[src/rtl/vga_timing_gen.sv]
// vga_timing_gen: parametrised VGA raster timing generator.
// Produces hsync/vsync, blanking, data-enable, pixel coordinates and line/frame
// strobes for any timing given by parameters. Advances only on cycles with ce=1.
// Optional raster-line interrupt is built when VGA_TIMING_RASTER_IRQ_EN is defined;
// otherwise raster_irq is tied low and irq_line is ignored.
// Line and frame order: active, front porch, sync, back porch.
module vga_timing_gen #(
  parameter int unsigned H_ACTIVE  = 800,
  parameter int unsigned H_FP      = 40,
  parameter int unsigned H_SYNC    = 128,
  parameter int unsigned H_BP      = 88,
  parameter int unsigned V_ACTIVE  = 600,
  parameter int unsigned V_FP      = 1,
  parameter int unsigned V_SYNC    = 4,
  parameter int unsigned V_BP      = 23,
  parameter bit          HSYNC_POS = 1'b1,
  parameter bit          VSYNC_POS = 1'b1,
  parameter int unsigned H_CW      = 11,
  parameter int unsigned V_CW      = 10
) (
  input  logic            clk_pixel,
  input  logic            rst,
  input  logic            ce,
  input  logic [V_CW-1:0] irq_line,
  output logic            hsync,
  output logic            vsync,
  output logic            hblank,
  output logic            vblank,
  output logic            de,
  output logic [H_CW-1:0] h_pos,
  output logic [V_CW-1:0] v_pos,
  output logic            line_start,
  output logic            frame_start,
  output logic            raster_irq
);

  localparam int unsigned H_TOTAL = H_ACTIVE + H_FP + H_SYNC + H_BP;
  localparam int unsigned V_TOTAL = V_ACTIVE + V_FP + V_SYNC + V_BP;

  // Back porch is at least one unit, so every boundary below fits the counter width.
  localparam logic [H_CW-1:0] H_LAST     = H_CW'(H_TOTAL - 1);
  localparam logic [H_CW-1:0] H_BLANK_AT = H_CW'(H_ACTIVE);
  localparam logic [H_CW-1:0] HS_START   = H_CW'(H_ACTIVE + H_FP);
  localparam logic [H_CW-1:0] HS_END     = H_CW'(H_ACTIVE + H_FP + H_SYNC);
  localparam logic [V_CW-1:0] V_LAST     = V_CW'(V_TOTAL - 1);
  localparam logic [V_CW-1:0] V_BLANK_AT = V_CW'(V_ACTIVE);
  localparam logic [V_CW-1:0] VS_START   = V_CW'(V_ACTIVE + V_FP);
  localparam logic [V_CW-1:0] VS_END     = V_CW'(V_ACTIVE + V_FP + V_SYNC);

  logic [H_CW-1:0] h_q, h_d;
  logic [V_CW-1:0] v_q, v_d;
  logic hsync_q, vsync_q, hblank_q, vblank_q, de_q;
  logic line_start_q, frame_start_q, raster_irq_q;
  logic hsync_d, vsync_d, hblank_d, vblank_d, de_d;
  logic line_start_d, frame_start_d, raster_irq_d;
  logic hs_act, vs_act;

  // Next raster position if this edge is ce-qualified.
  always_comb begin
    h_d = h_q + 1'b1;
    v_d = v_q;
    if (h_q == H_LAST) begin
      h_d = '0;
      v_d = (v_q == V_LAST) ? '0 : v_q + 1'b1;
    end
  end

  // Decode the next position so registered outputs line up with h_pos/v_pos.
  always_comb begin
    hblank_d     = (h_d >= H_BLANK_AT);
    vblank_d     = (v_d >= V_BLANK_AT);
    de_d         = ~hblank_d & ~vblank_d;
    hs_act       = (h_d >= HS_START) && (h_d < HS_END);
    vs_act       = (v_d >= VS_START) && (v_d < VS_END);
    hsync_d      = HSYNC_POS ? hs_act : ~hs_act;
    vsync_d      = VSYNC_POS ? vs_act : ~vs_act;
    line_start_d = (h_d == '0);
    frame_start_d = line_start_d && (v_d == '0);
`ifdef VGA_TIMING_RASTER_IRQ_EN
    // v_d never reaches V_TOTAL, so an out-of-range irq_line simply never matches.
    raster_irq_d = line_start_d && (v_d == irq_line);
`else
    raster_irq_d = 1'b0;
`endif
  end

`ifndef VGA_TIMING_RASTER_IRQ_EN
  logic irq_line_unused;
  assign irq_line_unused = ^irq_line;
`endif

  // Counter and output registers; reset parks on the last back-porch pixel.
  always_ff @(posedge clk_pixel) begin
    if (rst) begin
      h_q           <= H_LAST;
      v_q           <= V_LAST;
      hblank_q      <= 1'b1;
      vblank_q      <= 1'b1;
      de_q          <= 1'b0;
      hsync_q       <= ~HSYNC_POS;
      vsync_q       <= ~VSYNC_POS;
      line_start_q  <= 1'b0;
      frame_start_q <= 1'b0;
      raster_irq_q  <= 1'b0;
    end else if (ce) begin
      h_q           <= h_d;
      v_q           <= v_d;
      hblank_q      <= hblank_d;
      vblank_q      <= vblank_d;
      de_q          <= de_d;
      hsync_q       <= hsync_d;
      vsync_q       <= vsync_d;
      line_start_q  <= line_start_d;
      frame_start_q <= frame_start_d;
      raster_irq_q  <= raster_irq_d;
    end else begin
      // Levels hold; strobes must not stretch across stalled cycles.
      line_start_q  <= 1'b0;
      frame_start_q <= 1'b0;
      raster_irq_q  <= 1'b0;
    end
  end

  assign h_pos       = h_q;
  assign v_pos       = v_q;
  assign hsync       = hsync_q;
  assign vsync       = vsync_q;
  assign hblank      = hblank_q;
  assign vblank      = vblank_q;
  assign de          = de_q;
  assign line_start  = line_start_q;
  assign frame_start = frame_start_q;
  assign raster_irq  = raster_irq_q;

endmodule

[config.mk]
export PLATFORM = ihp-sg13g2
export DESIGN_NAME = vga_timing_gen
export DESIGN_NICKNAME = d
export VERILOG_FILES = /design/src/rtl/vga_timing_gen.sv
export SDC_FILE = /design/constraint.sdc
export NUM_CORES = 1
export LEC_CHECK = 0
export BUFFER_PORTS_ARGS = -buffer_cell sg13g2_buf_2
export CAP_MARGIN = 20
export CORE_MARGIN = 20
export CORE_UTILIZATION = 54
export DETAILED_ROUTE_END_ITERATION = 8
export GPL_ROUTABILITY_DRIVEN = 0
export PLACE_DENSITY = 0.88
export SETUP_SLACK_MARGIN = 0.1
export SYNTH_ARGS = -nofsm -noshare
export SYNTH_HDL_FRONTEND = slang
export SYNTH_SLANG_ARGS = --single-unit
[constraint.sdc]
create_clock -name clk_pixel -period 1.6 [get_ports clk_pixel]
set_input_delay 0.16 -clock clk_pixel [delete_from_list [all_inputs] [get_ports clk_pixel]]
set_output_delay 0.16 -clock clk_pixel [all_outputs]
set_load 0.01 [all_outputs]
[ihp-sg13g2_excerpts/config.mk]
# From ihp-sg13g2/config.mk (excerpt)
# The design's config.mk overrides what is set with ?=.
export DONT_USE_CELLS += \
sg13g2_lgcp_1 \
sg13g2_sighold \
sg13g2_slgcp_1 \
sg13g2_dfrbp_2
export CORE_MARGIN ?= 17.5
export PLACE_DENSITY ?= 0.65
export MIN_ROUTING_LAYER    ?= Metal2
export MAX_ROUTING_LAYER    ?= Metal5
[ihp-sg13g2_excerpts/tech.lef]
# From ihp-sg13g2/lef/sg13g2_tech.lef (excerpt)
LAYER Metal1
  TYPE ROUTING ;
  DIRECTION HORIZONTAL ;
  PITCH 0.42 ;
  WIDTH 0.16 ;
END Metal1
LAYER Metal2
  TYPE ROUTING ;
  DIRECTION VERTICAL ;
  PITCH 0.48 ;
  WIDTH 0.20 ;
END Metal2
LAYER Metal3
  TYPE ROUTING ;
  DIRECTION HORIZONTAL ;
  PITCH 0.42 ;
  WIDTH 0.20 ;
END Metal3
LAYER Metal4
  TYPE ROUTING ;
  DIRECTION VERTICAL ;
  PITCH 0.48 ;
  WIDTH 0.20 ;
END Metal4
LAYER Metal5
  TYPE ROUTING ;
  DIRECTION HORIZONTAL ;
  PITCH 0.42 ;
  WIDTH 0.20 ;
END Metal5
# From ihp-sg13g2/lef/sg13g2_stdcell.lef (excerpt)
SITE CoreSite
  CLASS CORE ;
  SIZE 0.48 BY 3.78 ;
END CoreSite
[ihp-sg13g2_excerpts/setRC.tcl]
# From ihp-sg13g2/setRC.tcl (excerpt)
# Resistance in kohm and capacitance in pF, per um of wire. Final timing uses extracted values instead.
set_layer_rc -layer Metal2 -resistance 2.53519E-03 -capacitance 1.69121E-04
set_layer_rc -layer Metal3 -resistance 1.54329E-03 -capacitance 1.82832E-04
set_layer_rc -layer Metal4 -resistance 6.31424E-04 -capacitance 1.66454E-04
set_layer_rc -layer Metal5 -resistance 6.84051E-04 -capacitance 8.57431E-05
set_wire_rc -signal -resistance 2.07259E-03 -capacitance 1.73072E-04
set_wire_rc -clock -resistance 2.48603E-03 -capacitance 1.44812E-04
[ihp-sg13g2_excerpts/cells.lib]
/* Excerpt of the cell library that the flow read, with its values unchanged. Cells: for some kinds
   of gate, the type with the most total area after synthesis of the first run. Some cells of the
   worst setup path after layout of the first run are included. Some of that path's arcs have their
   delay table, with only the index points near the path's slews and loads. Everything else is left
   out. */
/* ihp-sg13g2/lib/sg13g2_stdcell_typ_1p20V_25C.lib */
library (sg13g2_stdcell_typ_1p20V_25C) {
  delay_model : table_lookup;
  capacitive_load_unit (1,pf);
  leakage_power_unit : "1pW";
  time_unit : "1ns";
  voltage_unit : "1V";
  nom_temperature : 25;
  nom_voltage : 1.2;
  operating_conditions (sg13g2_stdcell_typ_1p20V_25C) {
    process : 1;
    temperature : 25;
    voltage : 1.2;
  }
  lu_table_template (TIMING_DELAY_7x7ds1) {
    variable_1 : input_net_transition;
    variable_2 : total_output_net_capacitance;
  }
  cell (sg13g2_a21oi_1) {
    area : 9.072;
    pin (Y) {
      direction : "output";
      function : "!((A1*A2)+B1)";
      timing () {
        related_pin : "A2";
        timing_sense : negative_unate;
        timing_type : combinational;
        cell_rise (TIMING_DELAY_7x7ds1) {
          index_1 ("0.0186, 0.0966, 0.174");
          index_2 ("0.001, 0.0234");
          values ( \
            "0.0549455, 0.186451", \
            "0.0831245, 0.219637", \
            "0.100136, 0.247476" \
          );
        }
      }
    }
    pin (A1) {
      direction : "input";
      capacitance : 0.00301392;
      rise_capacitance : 0.00298592;
      fall_capacitance : 0.00304192;
    }
    pin (A2) {
      direction : "input";
      capacitance : 0.00304949;
      rise_capacitance : 0.00309582;
      fall_capacitance : 0.00300316;
    }
    pin (B1) {
      direction : "input";
      capacitance : 0.00287829;
      rise_capacitance : 0.0029488;
      fall_capacitance : 0.00280779;
    }
  }
  cell (sg13g2_buf_1) {
    area : 7.2576;
    pin (X) {
      direction : "output";
      function : "A";
      timing () {
        related_pin : "A";
        timing_sense : positive_unate;
        timing_type : combinational;
        cell_fall (TIMING_DELAY_7x7ds1) {
          index_1 ("0.0966, 0.174");
          index_2 ("0.001, 0.0234, 0.039");
          values ( \
            "0.0854813, 0.142136, 0.177085", \
            "0.105421, 0.163464, 0.198522" \
          );
        }
      }
    }
    pin (A) {
      direction : "input";
      capacitance : 0.00226339;
      rise_capacitance : 0.00229273;
      fall_capacitance : 0.00223405;
    }
  }
  cell (sg13g2_dfrbpq_1) {
    area : 48.9888;
    cell_leakage_power : 510.516;
    pin (Q) {
      direction : "output";
      function : "IQ";
      timing () {
        related_pin : "CLK";
        timing_sense : non_unate;
        timing_type : rising_edge;
        cell_fall (TIMING_DELAY_7x7ds1) {
          index_1 ("0.0186, 0.0966");
          index_2 ("0.001, 0.0234, 0.039, 0.0648");
          values ( \
            "0.154285, 0.209118, 0.243731, 0.300859", \
            "0.191894, 0.246853, 0.281603, 0.338701" \
          );
        }
      }
    }
    pin (CLK) {
      direction : "input";
      capacitance : 0.00276968;
      rise_capacitance : 0.00296935;
      fall_capacitance : 0.00253673;
    }
    pin (D) {
      direction : "input";
      capacitance : 0.00141962;
      rise_capacitance : 0.00140953;
      fall_capacitance : 0.00142972;
    }
    pin (RESET_B) {
      direction : "input";
      capacitance : 0.00508666;
      rise_capacitance : 0.00509659;
      fall_capacitance : 0.00507838;
    }
    ff (IQ,IQN) {
      clear : "RESET_B'";
      clocked_on : "CLK";
      next_state : "D";
    }
  }
  cell (sg13g2_nand2b_1) {
    area : 9.072;
    pin (Y) {
      direction : "output";
      function : "!(!A_N*B)";
      timing () {
        related_pin : "B";
        timing_sense : negative_unate;
        timing_type : combinational;
        cell_fall (TIMING_DELAY_7x7ds1) {
          index_1 ("0.0966, 0.174");
          index_2 ("0.001, 0.0234, 0.039");
          values ( \
            "0.0611691, 0.167966, 0.232847", \
            "0.0754259, 0.198831, 0.266945" \
          );
        }
      }
    }
    pin (A_N) {
      direction : "input";
      capacitance : 0.00224218;
      rise_capacitance : 0.0022721;
      fall_capacitance : 0.00221226;
    }
    pin (B) {
      direction : "input";
      capacitance : 0.00302537;
      rise_capacitance : 0.00314371;
      fall_capacitance : 0.00290704;
    }
  }
  cell (sg13g2_nor2_1) {
    area : 7.2576;
    cell_leakage_power : 82.9235;
    pin (Y) {
      direction : "output";
      function : "!(A+B)";
      timing () {
        related_pin : "B";
        timing_sense : negative_unate;
        timing_type : combinational;
        cell_rise (TIMING_DELAY_7x7ds1) {
          index_1 ("0.0186, 0.0966, 0.174");
          index_2 ("0.001, 0.0234, 0.039");
          values ( \
            "0.0354437, 0.167884, 0.257977", \
            "0.0583183, 0.203188, 0.293381", \
            "0.0706742, 0.236449, 0.327929" \
          );
        }
      }
    }
    pin (A) {
      direction : "input";
      capacitance : 0.00304068;
      rise_capacitance : 0.00301218;
      fall_capacitance : 0.00306918;
    }
    pin (B) {
      direction : "input";
      capacitance : 0.00291906;
      rise_capacitance : 0.00299277;
      fall_capacitance : 0.00284534;
    }
  }
  cell (sg13g2_or3_1) {
    area : 12.7008;
    pin (X) {
      direction : "output";
      function : "(A+B+C)";
      timing () {
        related_pin : "C";
        timing_sense : positive_unate;
        timing_type : combinational;
        cell_fall (TIMING_DELAY_7x7ds1) {
          index_1 ("0.0966, 0.174");
          index_2 ("0.001, 0.0234");
          values ( \
            "0.141305, 0.216676", \
            "0.164365, 0.241043" \
          );
        }
      }
    }
    pin (A) {
      direction : "input";
      capacitance : 0.00259423;
      rise_capacitance : 0.00260481;
      fall_capacitance : 0.00258366;
    }
    pin (B) {
      direction : "input";
      capacitance : 0.00252763;
      rise_capacitance : 0.00256438;
      fall_capacitance : 0.00249088;
    }
    pin (C) {
      direction : "input";
      capacitance : 0.00240308;
      rise_capacitance : 0.00249939;
      fall_capacitance : 0.00230678;
    }
  }
  cell (sg13g2_xnor2_1) {
    area : 14.5152;
    cell_leakage_power : 194.767;
    pin (Y) {
      direction : "output";
      function : "!(A^B)";
    }
    pin (A) {
      direction : "input";
      capacitance : 0.00562179;
      rise_capacitance : 0.00565498;
      fall_capacitance : 0.0055886;
    }
    pin (B) {
      direction : "input";
      capacitance : 0.00508831;
      rise_capacitance : 0.00510961;
      fall_capacitance : 0.00506701;
    }
  }
}
* Use of the excerpt's cells after synthesis of the first run *
instances and area
  cell                           number  area of all instances (um^2)
  dfrbpq_1                       28      1371.7
  nor2_1                         22      159.7
  xnor2_1                        9       130.6
  a21oi_1                        10      90.7
  or3_1                          3       38.1
  buf_1                          4       29.0
  nand2b_1                       3       27.2
  types not in the excerpt (23)  100     999.6
  all cells                      179     2846.7

* Worst setup path after layout of the first run, arc by arc *
With extracted wires. A load is pins plus wire; the timer also models wire resistance, so a delay can differ from the table's value at that load.

launch
  path kind = flip-flop to flip-flop
  launch clock arrival = 0.1908 ns

arc by arc
  cell      pins    transitions  input wire delay (ns)  input slew (ns)  fanout  load capacitance (pF)  cell delay (ns)  output arrival (ns)
  dfrbpq_1  CLK->Q  rise->fall   0.0000                 0.0469           6       0.0299                 0.2371           0.4279
  nor3_2    B->Y    fall->rise   0.0003                 0.0972           3       0.0122                 0.1406           0.5688
  nand3_1   B->Y    rise->fall   0.0001                 0.1181           2       0.0100                 0.1436           0.7125
  buf_1     A->X    fall->fall   0.0000                 0.1175           6       0.0311                 0.1648           0.8774
  buf_1     A->X    fall->fall   0.0002                 0.1026           4       0.0156                 0.1240           1.0016
  nor2_1    B->Y    fall->rise   0.0001                 0.0580           3       0.0170                 0.1460           1.1477
  nand2b_1  B->Y    rise->fall   0.0002                 0.1569           3       0.0134                 0.1387           1.2865
  or3_1     C->X    fall->fall   0.0001                 0.1026           1       0.0036                 0.1518           1.4384
  a21oi_1   A2->Y   fall->rise   0.0000                 0.0361           1       0.0044                 0.0811           1.5196

at the end point
  arrival = 1.5196 ns
  required time = 1.6733 ns
  path slack = 0.1537 ns

==> out/results.txt, run 1 <==
initial antenna violation count = 0
CTS Buffer Depth = 2
critical path's top delay family = simple AND/OR/NAND/NOR gates
status = completed
Placed Cells = 244
core area = 0.00490 mm2
max-fanout violation count = 0
# IOs = 42
worst hold path depth = 2
routed wire length = 5.52 mm
FP Rows = 18
final hold vios = 0
TNS Setup = 0 ps
Placement Cell Area = 0.00337 mm2
Die Footprint = 0.0127 mm2
HPWL Detailed = 4.29 mm
RR Endpoint = v_pos[2]
FF-to-FF path depth = 8
Inserted Clock Buffers = 5
minimum clock period = 1450 ps
Post-Place Worst Slack = 188 ps
worst ir drop on vdd = 2820 uV
routed length per instance = 22.0 um
vias in the first global route = 1,459
Tot GR Track Use = 0.0612
maxcap violations = 0
CP bufs+invs = 2
pin count of the biggest net entering global routing = 9
P_leak = 0.106 uW
Setup Crit Path Kind = reg -> reg
Clock Pin Slew Worst Setup and Hold Paths = 50 ps
Worst Path Required = 1670 ps
PwrDens = 458 mW/mm2
class of the worst hold path = in -> reg
Critical-path top delay cell = dfrbpq_1
critical path data arrival time = 1520 ps
gr ovfl total = 0
# Taps = 0
reg2reg setup slack = 150 ps
max_slew headroom = 0.893
clock latency on the worst-skew pair = 200 ps
sequential cell area fraction in the yosys report = 0.482
RSZ-0062 raised after global routing = yes
first-pass GRT wire length = 8.63 mm
CTS tree = done
syn avg cell area = 15.9 um2
R2R Path Start = h_pos[6]
count of input and output buffers = 30
vias = 1,467
Most common cell on crit path = buf_1
Yosys reg bits = 28
Worst Tran Pin Value = 268 ps
post-synth cell types = 30
endpoint class of the critical path = flop
Max Freq = 691 MHz
Clock Sinks = 28
Hold Path End = v_pos[2]
Die Y = 113 um
initial detailed-routing violation count = 89
Final Skew = 8.20 ps
commonest non-fill, non-tap cell in the layout = buf_2
Stages on worst setup path = 8
Antenna Nets Post-Route = 0
Cell Count, Final, Fillers Out = 251
starting density of the core = 0.581
setup ws final = 154 ps
layout net count = 266
Detailed Routing Iterations Pass 1 = 4
synth warn = 1
diode count = 0
Worst path max stage delay = 240 ps
clk root buf = buf_4
Synth Instances = 179
synthesized cell area = 0.00285 mm2
design area = 0.00347 mm2
CP startpoint kind = flop
min-delay src = rst
fin crit share = 0.904
Final Setup Violations = 0
CP Cell Sequence = nor3_2 -> nand3_1 -> buf_1 -> buf_1 -> nor2_1 -> nand2b_1 -> or3_1 -> a21oi_1
share of cells above drive strength 1 = 0.167
die width = 113 um
DRC = 0
Slew Viols, Final = 0
htree depth = 2
vias per cell = 5.84
Synth-to-Final Area Change = 22.1%
critical path fanouts, max = 6
highest-count cells in the layout ignoring fill and taps = 31 x buf_2, 28 x tiehi, 27 x dfrbpq_1, 22 x nor2_1
cells by family (layout without fill, tap and decap cells):
family	after synthesis	in the layout	share of synthesized area
flip-flops	28	28	0.482
XOR/XNOR	12	12	0.0612
AND/OR/NAND/NOR	86	86	0.284
other	2	29	0.00510
AO/OA/AOI/OAI	35	35	0.129
multiplexers	1	1	0.00637
buffers and inverters	15	60	0.0325
flip-flops by register name, indices dropped and copies added, names as in the netlist:
| name | count |
|---|---|
| v_pos | 10 |
| de | 1 |
| frame_start | 1 |
| h_pos | 11 |
| hsync | 1 |
| vblank | 1 |
| line_start | 1 |
| vsync | 1 |
| hblank | 1 |
layout make-up:
cell class                 instances  area (um2)
fill                             239        1420
multi-input combinational        134        1380
sequential                        28        1370
timing repair buffer              45         383
tie                               29         210
clock buffer                       5        72.6
inverter                          10        54.4
synth_stat cells, drive strengths merged:
cell type | instances | area, um2
nand2 | 14 | 102
nor2b | 3 | 27.2
a221oi | 3 | 43.5
nor3 | 9 | 88.9
o21ai | 11 | 99.8
xor2 | 3 | 43.5
and2 | 3 | 27.2
or2 | 2 | 18.1
tiehi | 1 | 7.26
a21oi | 10 | 90.7
a22oi | 3 | 32.5
xnor2 | 9 | 131
and3 | 4 | 50.8
or3 | 3 | 38.1
nand4 | 6 | 65.3
dfrbpq | 28 | 1370
and4 | 2 | 29.0
a21o | 8 | 102
nor4 | 6 | 87.1
nand2b | 3 | 27.2
nand3 | 8 | 72.6
or4 | 1 | 14.5
inv | 10 | 54.4
mux2 | 1 | 18.1
tielo | 1 | 7.26
buf | 5 | 38.1
nor2 | 22 | 160
worst register-to-register path, delay by kind of cell (launching register included):
family          cells  stage delay [ps]
simple gates        5              720
buf+inv             2              280
compound gates      1               80
flops               1              240
how the worst max path moves through the flow:
stage               slack [ps]       end      from
global route                80  v_pos[6]  h_pos[4]
CTS                        180  v_pos[5]  h_pos[3]
global placement           190  v_pos[5]  h_pos[3]
detailed placement         190  v_pos[9]  h_pos[3]
floorplan                  220  v_pos[9]  h_pos[3]
finish                     150  v_pos[2]  h_pos[6]
what timing repair did:
item / 4_1_cts / 5_1_grt
setup buffers: 0 / 2
hold buffers: 0 / 0
gates resized for setup: 0 / 4
hold endpoints to repair: 0 / 0
endpoints found under the setup margin: 0 / 5
where the power goes:
part | total [uW] | switching, uW | internal, uW
combinational | 317 | 184 | 132
sequential | 1020 | 38.8 | 982
clock | 253 | 138 | 116
total | 1590 | 361 | 1230
metrics by stage:
step	hold WS (ps)	util	power, uW
6_report	131	0.709	1590
3_3_place_gp	316	0.688	1330
5_1_grt	119	0.709	1660
3_5_place_dp	324	0.688	1340
2_1_floorplan	326	-	1230
4_1_cts	122	0.703	1590
routing by layer:
metal | vias up | routed length, um | global-route usage
Metal1 | 763 | - | -
Metal5 | - | 0 | 0
Metal2 | 660 | 2980 | 0.166
Metal3 | 44 | 2330 | 0.0889
Metal4 | 0 | 201 | 0
Note: power is estimated with default switching activity, not from simulation.
==> run 2: changes to the inputs <==
==> config.mk (replaced) <==
export PLATFORM = ihp-sg13g2
export DESIGN_NAME = vga_timing_gen
export DESIGN_NICKNAME = d
export VERILOG_FILES = /design/src/rtl/vga_timing_gen.sv
export SDC_FILE = /design/constraint.sdc
export NUM_CORES = 1
export LEC_CHECK = 0
export BUFFER_PORTS_ARGS = -buffer_cell sg13g2_buf_4
export CAP_MARGIN = 20
export CORE_MARGIN = 20
export CORE_UTILIZATION = 54
export DETAILED_ROUTE_END_ITERATION = 8
export GPL_ROUTABILITY_DRIVEN = 0
export PLACE_DENSITY = 0.88
export SETUP_SLACK_MARGIN = 0.3
export SYNTH_ARGS = -nofsm -noshare
export SYNTH_HDL_FRONTEND = slang
export SYNTH_SLANG_ARGS = --single-unit
==> out/results.txt, run 2 (same netlist as run 1, synthesis figures left out) <==
Worst Path Required = 1680 ps
design area = 0.00384 mm2
PwrDens = 445 mW/mm2
CTS Buffer Depth = 2
class of the worst hold path = in -> reg
die width = 113 um
FF+latch area = 0.00138 mm2
# IOs = 42
P_leak = 0.0894 uW
fin crit share = 0.838
Die Footprint = 0.0127 mm2
# Taps = 0
flip-flop count of the largest register after layout = 11
Final Setup Violations = 0
Detailed Routing Iterations Pass 1 = 4
pin count of the biggest net entering global routing = 9
commonest non-fill, non-tap cell in the layout = buf_4
CP startpoint kind = flop
vias per cell = 5.80
CTS tree = done
worst ir drop on vdd = 5080 uV
clk root buf = buf_4
Filler cells = 217
vias = 1,577
initial detailed-routing violation count = 118
minimum clock period = 1340 ps
gr ovfl total = 0
routed length per instance = 23.0 um
Max Freq = 745 MHz
core area = 0.00490 mm2
vias in the first global route = 1,496
Antenna Nets Post-Route = 0
WHS = 110 ps
Tot GR Track Use = 0.0670
Placement Cell Area = 0.00355 mm2
final hold vios = 0
DRC = 0
initial antenna violation count = 0
Clock Sinks = 28
critical path fanouts, max = 8
routed wire length = 6.25 mm
maxcap violations = 0
htree depth = 2
endpoint class of the critical path = flop
R2R Path Start = h_pos[6]
reg2reg setup slack = 260 ps
clock latency on the worst-skew pair = 200 ps
worst hold path depth = 2
starting density of the core = 0.581
diode count = 0
min-delay src = rst
Die Y = 113 um
RR Endpoint = v_pos[9]
Setup Crit Path Kind = reg -> reg
TNS Setup = 0 ps
Multi-input gate area = 0.00141 mm2
FF-to-FF path depth = 7
Slew Viols, Final = 0
HPWL Detailed = 4.47 mm
max_slew headroom = 0.912
hold_buf cts = 0
Worst Tran Pin Value = 220 ps
highest-count cells in the layout ignoring fill and taps = 36 x buf_4, 30 x buf_1, 28 x tiehi, 22 x dfrbpq_1, 20 x nor2_1
Hold Path End = h_pos[7]
Clock Pin Slew Worst Setup and Hold Paths = 50 ps
FP Rows = 18
status = completed
Final Skew = 8.96 ps
max-fanout violation count = 0
RSZ-0062 raised after global routing = yes
count of input and output buffers = 30
share of cells above drive strength 1 = 0.210
critical path data arrival time = 1420 ps
Synth-to-Final Area Change = 34.9%
Inserted Clock Buffers = 5
layout net count = 284
first-pass GRT wire length = 9.31 mm
-- run 2: cell types whose count changed in the layout (fill, tap and decap cells not counted), moves of 2 or more --
cell / change
buf_2: -26
dfrbpq_2: +5
nand2_1: -3
nor2_2: +2
buf_1: +16
dfrbpq_1: -5
buf_4: +31
nand2_2: +3
nor2_1: -2
-- run 2: timing repair --
action / CTS / global route
pin swaps: 5 / 13
resized for setup: 6 / 8
setup buffers: 8 / 13
setup endpoints to repair: 9 / 13
-- run 2: critical path, cell delays in order (launching register included) --
cell,delay (ps)
dfrbpq_2,220
nor3_2,140
nand3_1,130
buf_4,130
or4_1,220
a22oi_1,180
mux2_1,160
nand2_2,50
-- run 2: where the power goes --
part	internal (uW)	switching, uW
Combinational	184	210
Clock	137	150
Sequential	984	42.5
-- run 2: how the worst max path moves through the flow --
| stage | start | endpoint | cells past startpoint |
|---|---|---|---|
| after global placement | h_pos[6] | frame_start | 7 |
| after global routing | h_pos[6] | v_pos[9] | 7 |
| final | h_pos[6] | v_pos[9] | 7 |
| after floorplan | h_pos[1] | v_pos[5] | 6 |
| after detailed placement | h_pos[6] | frame_start | 7 |
| after CTS | h_pos[4] | v_pos[9] | 7 |
-- run 2: routing by layer --
| metal | GRT usage | part of all wire | vias to the layer above | wire, um |
|---|---|---|---|---|
| Metal4 | 0 | 0.064 | 2 | 401 |
| Metal3 | 0.0955 | 0.40 | 66 | 2520 |
| Metal2 | 0.184 | 0.53 | 700 | 3310 |
| Metal1 | - | - | 809 | - |
| Metal5 | 0 | 0.0019 | - | 12 |
-- run 2: layout make-up --
class,instances,share of cell area
Sequential cell,28,0.360
Timing Repair Buffer,63,0.180
Clock buffer,8,0.0246
Inverter,10,0.0142
Tie cell,29,0.0548
Multi-Input combinational cell,134,0.367
-- run 2: metrics by stage --
| step | std cells | power [uW] | setup WS, ps | util |
|---|---|---|---|---|
| 2_1_floorplan | 206 | 1230 | 291 | - |
| 3_3_place_gp | 243 | 1360 | 242 | 0.724 |
| 3_5_place_dp | 243 | 1370 | 204 | 0.724 |
| 4_1_cts | 259 | 1670 | 295 | 0.758 |
| 5_1_grt | 272 | 1770 | 172 | 0.784 |
| 6_report | 272 | 1710 | 258 | 0.784 |
==> run 3: changes to the inputs <==
--- a/config.mk
+++ b/config.mk
@@ -5,13 +5,14 @@
 export SDC_FILE = /design/constraint.sdc
 export NUM_CORES = 1
 export LEC_CHECK = 0
+export ABC_AREA = 1
 export BUFFER_PORTS_ARGS = -buffer_cell sg13g2_buf_4
 export CAP_MARGIN = 20
 export CORE_MARGIN = 20
-export CORE_UTILIZATION = 54
+export CORE_UTILIZATION = 55
 export DETAILED_ROUTE_END_ITERATION = 8
 export GPL_ROUTABILITY_DRIVEN = 0
-export PLACE_DENSITY = 0.88
+export PLACE_DENSITY = 0.89
 export SETUP_SLACK_MARGIN = 0.3
 export SYNTH_ARGS = -nofsm -noshare
 export SYNTH_HDL_FRONTEND = slang
==> constraint.sdc (replaced) <==
create_clock -name clk_pixel -period 1.4 [get_ports clk_pixel]
set_input_delay 0.14 -clock clk_pixel [delete_from_list [all_inputs] [get_ports clk_pixel]]
set_output_delay 0.14 -clock clk_pixel [all_outputs]
set_load 0.01 [all_outputs]
==> out/results.txt, run 3 <==
status = finished, violations left
failing checks = setup timing
post-synth cell types = 28
setup ws final = -436 ps
critical path data arrival time = 1910 ps
syn avg cell area = 14.1 um2
HPWL Detailed = 4.83 mm
count of input and output buffers = 30
gr busiest metal = Metal2
initial detailed-routing violation count = 285
PwrDens = 416 mW/mm2
Critical Path Start = h_pos[10]
pin count of the biggest net entering global routing = 9
GR Util Metal4 = 0.0192
vias = 2,533
Setup Crit Path Kind = reg -> reg
sequential cell area fraction in the yosys report = 0.452
worst ir drop on vdd = 11,500 uV
reg2reg setup slack = -440 ps
FF-to-FF path depth = 18
fin crit share = 1.31
maxcap violations = 0
starting density of the core = 0.604
RR Endpoint = hsync
CTS tree = done
# Taps = 0
Detailed Routing Iterations Pass 1 = 4
Clock Pin Slew Worst Setup and Hold Paths = 60 ps
die width = 114 um
CTS Buffer Depth = 2
# IOs = 42
clk root buf = buf_4
CP startpoint kind = flop
vias per cell = 6.56
RSZ-0062 raised after global routing = yes
critical path fanouts, max = 2
Tot GR Track Use = 0.103
Slew Viols, Final = 0
core area = 0.00503 mm2
most common cell in the netlist = dfrbpq_1
highest-count cells in the layout ignoring fill and taps = 99 x buf_1, 35 x buf_4, 28 x tiehi, 24 x o21ai_1, 23 x dfrbpq_1
synth warn = 1
minimum clock period = 1840 ps
R2R Path Start = h_pos[10]
Inserted Clock Buffers = 5
class of the worst hold path = in -> reg
routed wire length = 11.3 mm
P_leak = 0.0666 uW
total power = 1980 uW
Metal2 Use GR = 0.277
Antenna Nets Post-Route = 0
max-fanout violation count = 0
Core Util, Final = 0.946
synthesized cell area = 0.00304 mm2
final hold vios = 0
GR Metal3 Demand/Resource = 0.135
Synth Instances = 215
Filler cells = 102
Worst Tran Pin Value = 221 ps
top_reg_cell synth = dfrbpq_1
Multi-input gate area = 0.00161 mm2
gr ovfl total = 0
initial antenna violation count = 0
clock latency on the worst-skew pair = 210 ps
post-synth top area cell = dfrbpq_1
DRC = 0
worst setup path end = hsync
Synth area leaders = dfrbpq_1 45%, o21ai_1 7.2%, a21oi_1 6.6%, nand2_1 6.2%, nor2_1 5.3%
layout net count = 398
top-area cell type share of the netlist area = 0.452
FF+latch area = 0.00138 mm2
Die Footprint = 0.0131 mm2
max_slew headroom = 0.912
routed length per instance = 29.2 um
htree depth = 2
endpoint class of the critical path = flop
Max Freq = 545 MHz
Final Setup Violations = 14
FP Rows = 18
share of cells above drive strength 1 = 0.319
diode count = 0
Die Y = 114 um
hold_buf cts = 0
commonest non-fill, non-tap cell in the layout = buf_1
Yosys reg bits = 28
flip-flop count of the largest register after layout = 11
Worst Path Required = 1480 ps
vias in the first global route = 2,180
Clock Sinks = 28
Synth-to-Final Area Change = 56.7%
Post-synth top cells = 28 x dfrbpq_1, 26 x inv_1, 26 x nand2_1, 24 x o21ai_1
first-pass GRT wire length = 14.6 mm
Final Skew = 10.9 ps
## run 3: changes by cell type after synthesis, moves of 4 or more
cell	delta
inv_1	+16
o21ai_1	+13
a21oi_1	+12
nand2_1	+12
nand2_2	+5
nor3_2	+5
a21o_1	-4
nor3_1	-4
## run 3: worst max-delay path, stage by stage (launching register included)
cell	delay, ps
dfrbpq_2	220
inv_4	40
buf_1	60
buf_1	60
buf_1	60
buf_1	70
buf_1	70
buf_1	60
buf_1	60
buf_1	60
buf_1	60
buf_1	60
buf_1	90
o21ai_1	190
a21oi_1	120
nor2_2	120
buf_2	110
o21ai_1	90
a21oi_1	100
## run 3: worst min path at each step
stage           from     endpoint  cells past startpoint  slack (ps)
2_1_floorplan    rst  frame_start                      3         270
3_3_place_gp   hsync        hsync                      2         300
3_5_place_dp   hsync        hsync                      2         310
4_1_cts          rst        hsync                      2         100
5_1_grt          rst           de                      2         110
6_report         rst           de                      2         130
## run 3: power breakdown
group | total (uW) | internal (uW) | switching, uW
logic | 495 | 203 | 291
registers | 1130 | 1100 | 31.5
clock network | 352 | 157 | 195
## run 3: timing repair
item                       4_1_cts  5_1_grt
hold endpoints to repair         0        0
pin swaps                       14       16
setup endpoints to repair       20       24
gates resized for setup         21       37
setup buffers                   37       13
## run 3: final cells by class
class,instances,share of cell area
Multi-Input combinational cell,149,0.338
Sequential cell,28,0.290
Timing Repair Buffer,144,0.272
Tie cell,29,0.0442
Inverter,28,0.0351
Clock buffer,8,0.0198
## run 3: logic make-up (layout without fill, tap and decap cells)
kind of cell,count (synthesis),after routing,share of synthesized area
XOR/XNOR,8,8,0.0383
AO/OA/AOI/OAI,53,53,0.169
AND/OR/NAND/NOR,88,88,0.264
buffers and inverters,36,180,0.0729
flip-flops,28,28,0.452
other,2,29,0.00478
## run 3: metrics by stage
step	std cells	TNS, ps	area (um2)	worst slack, ps	hold slack (ps)
floorplan	242	-122	3250	-46.3	273
global placement	328	-645	4090	-120	301
detailed placement	328	-1080	4090	-178	310
CTS	373	-722	4530	-129	101
global route	386	-5130	4760	-484	113
finish	386	-4150	4760	-436	125
## run 3: metal layers
layer | up-vias | share of wire | wire (um)
Metal1 | 1034 | - | -
Metal5 | - | 0.0066 | 75
Metal3 | 307 | 0.38 | 4320
Metal4 | 26 | 0.18 | 2040
Metal2 | 1166 | 0.43 | 4840
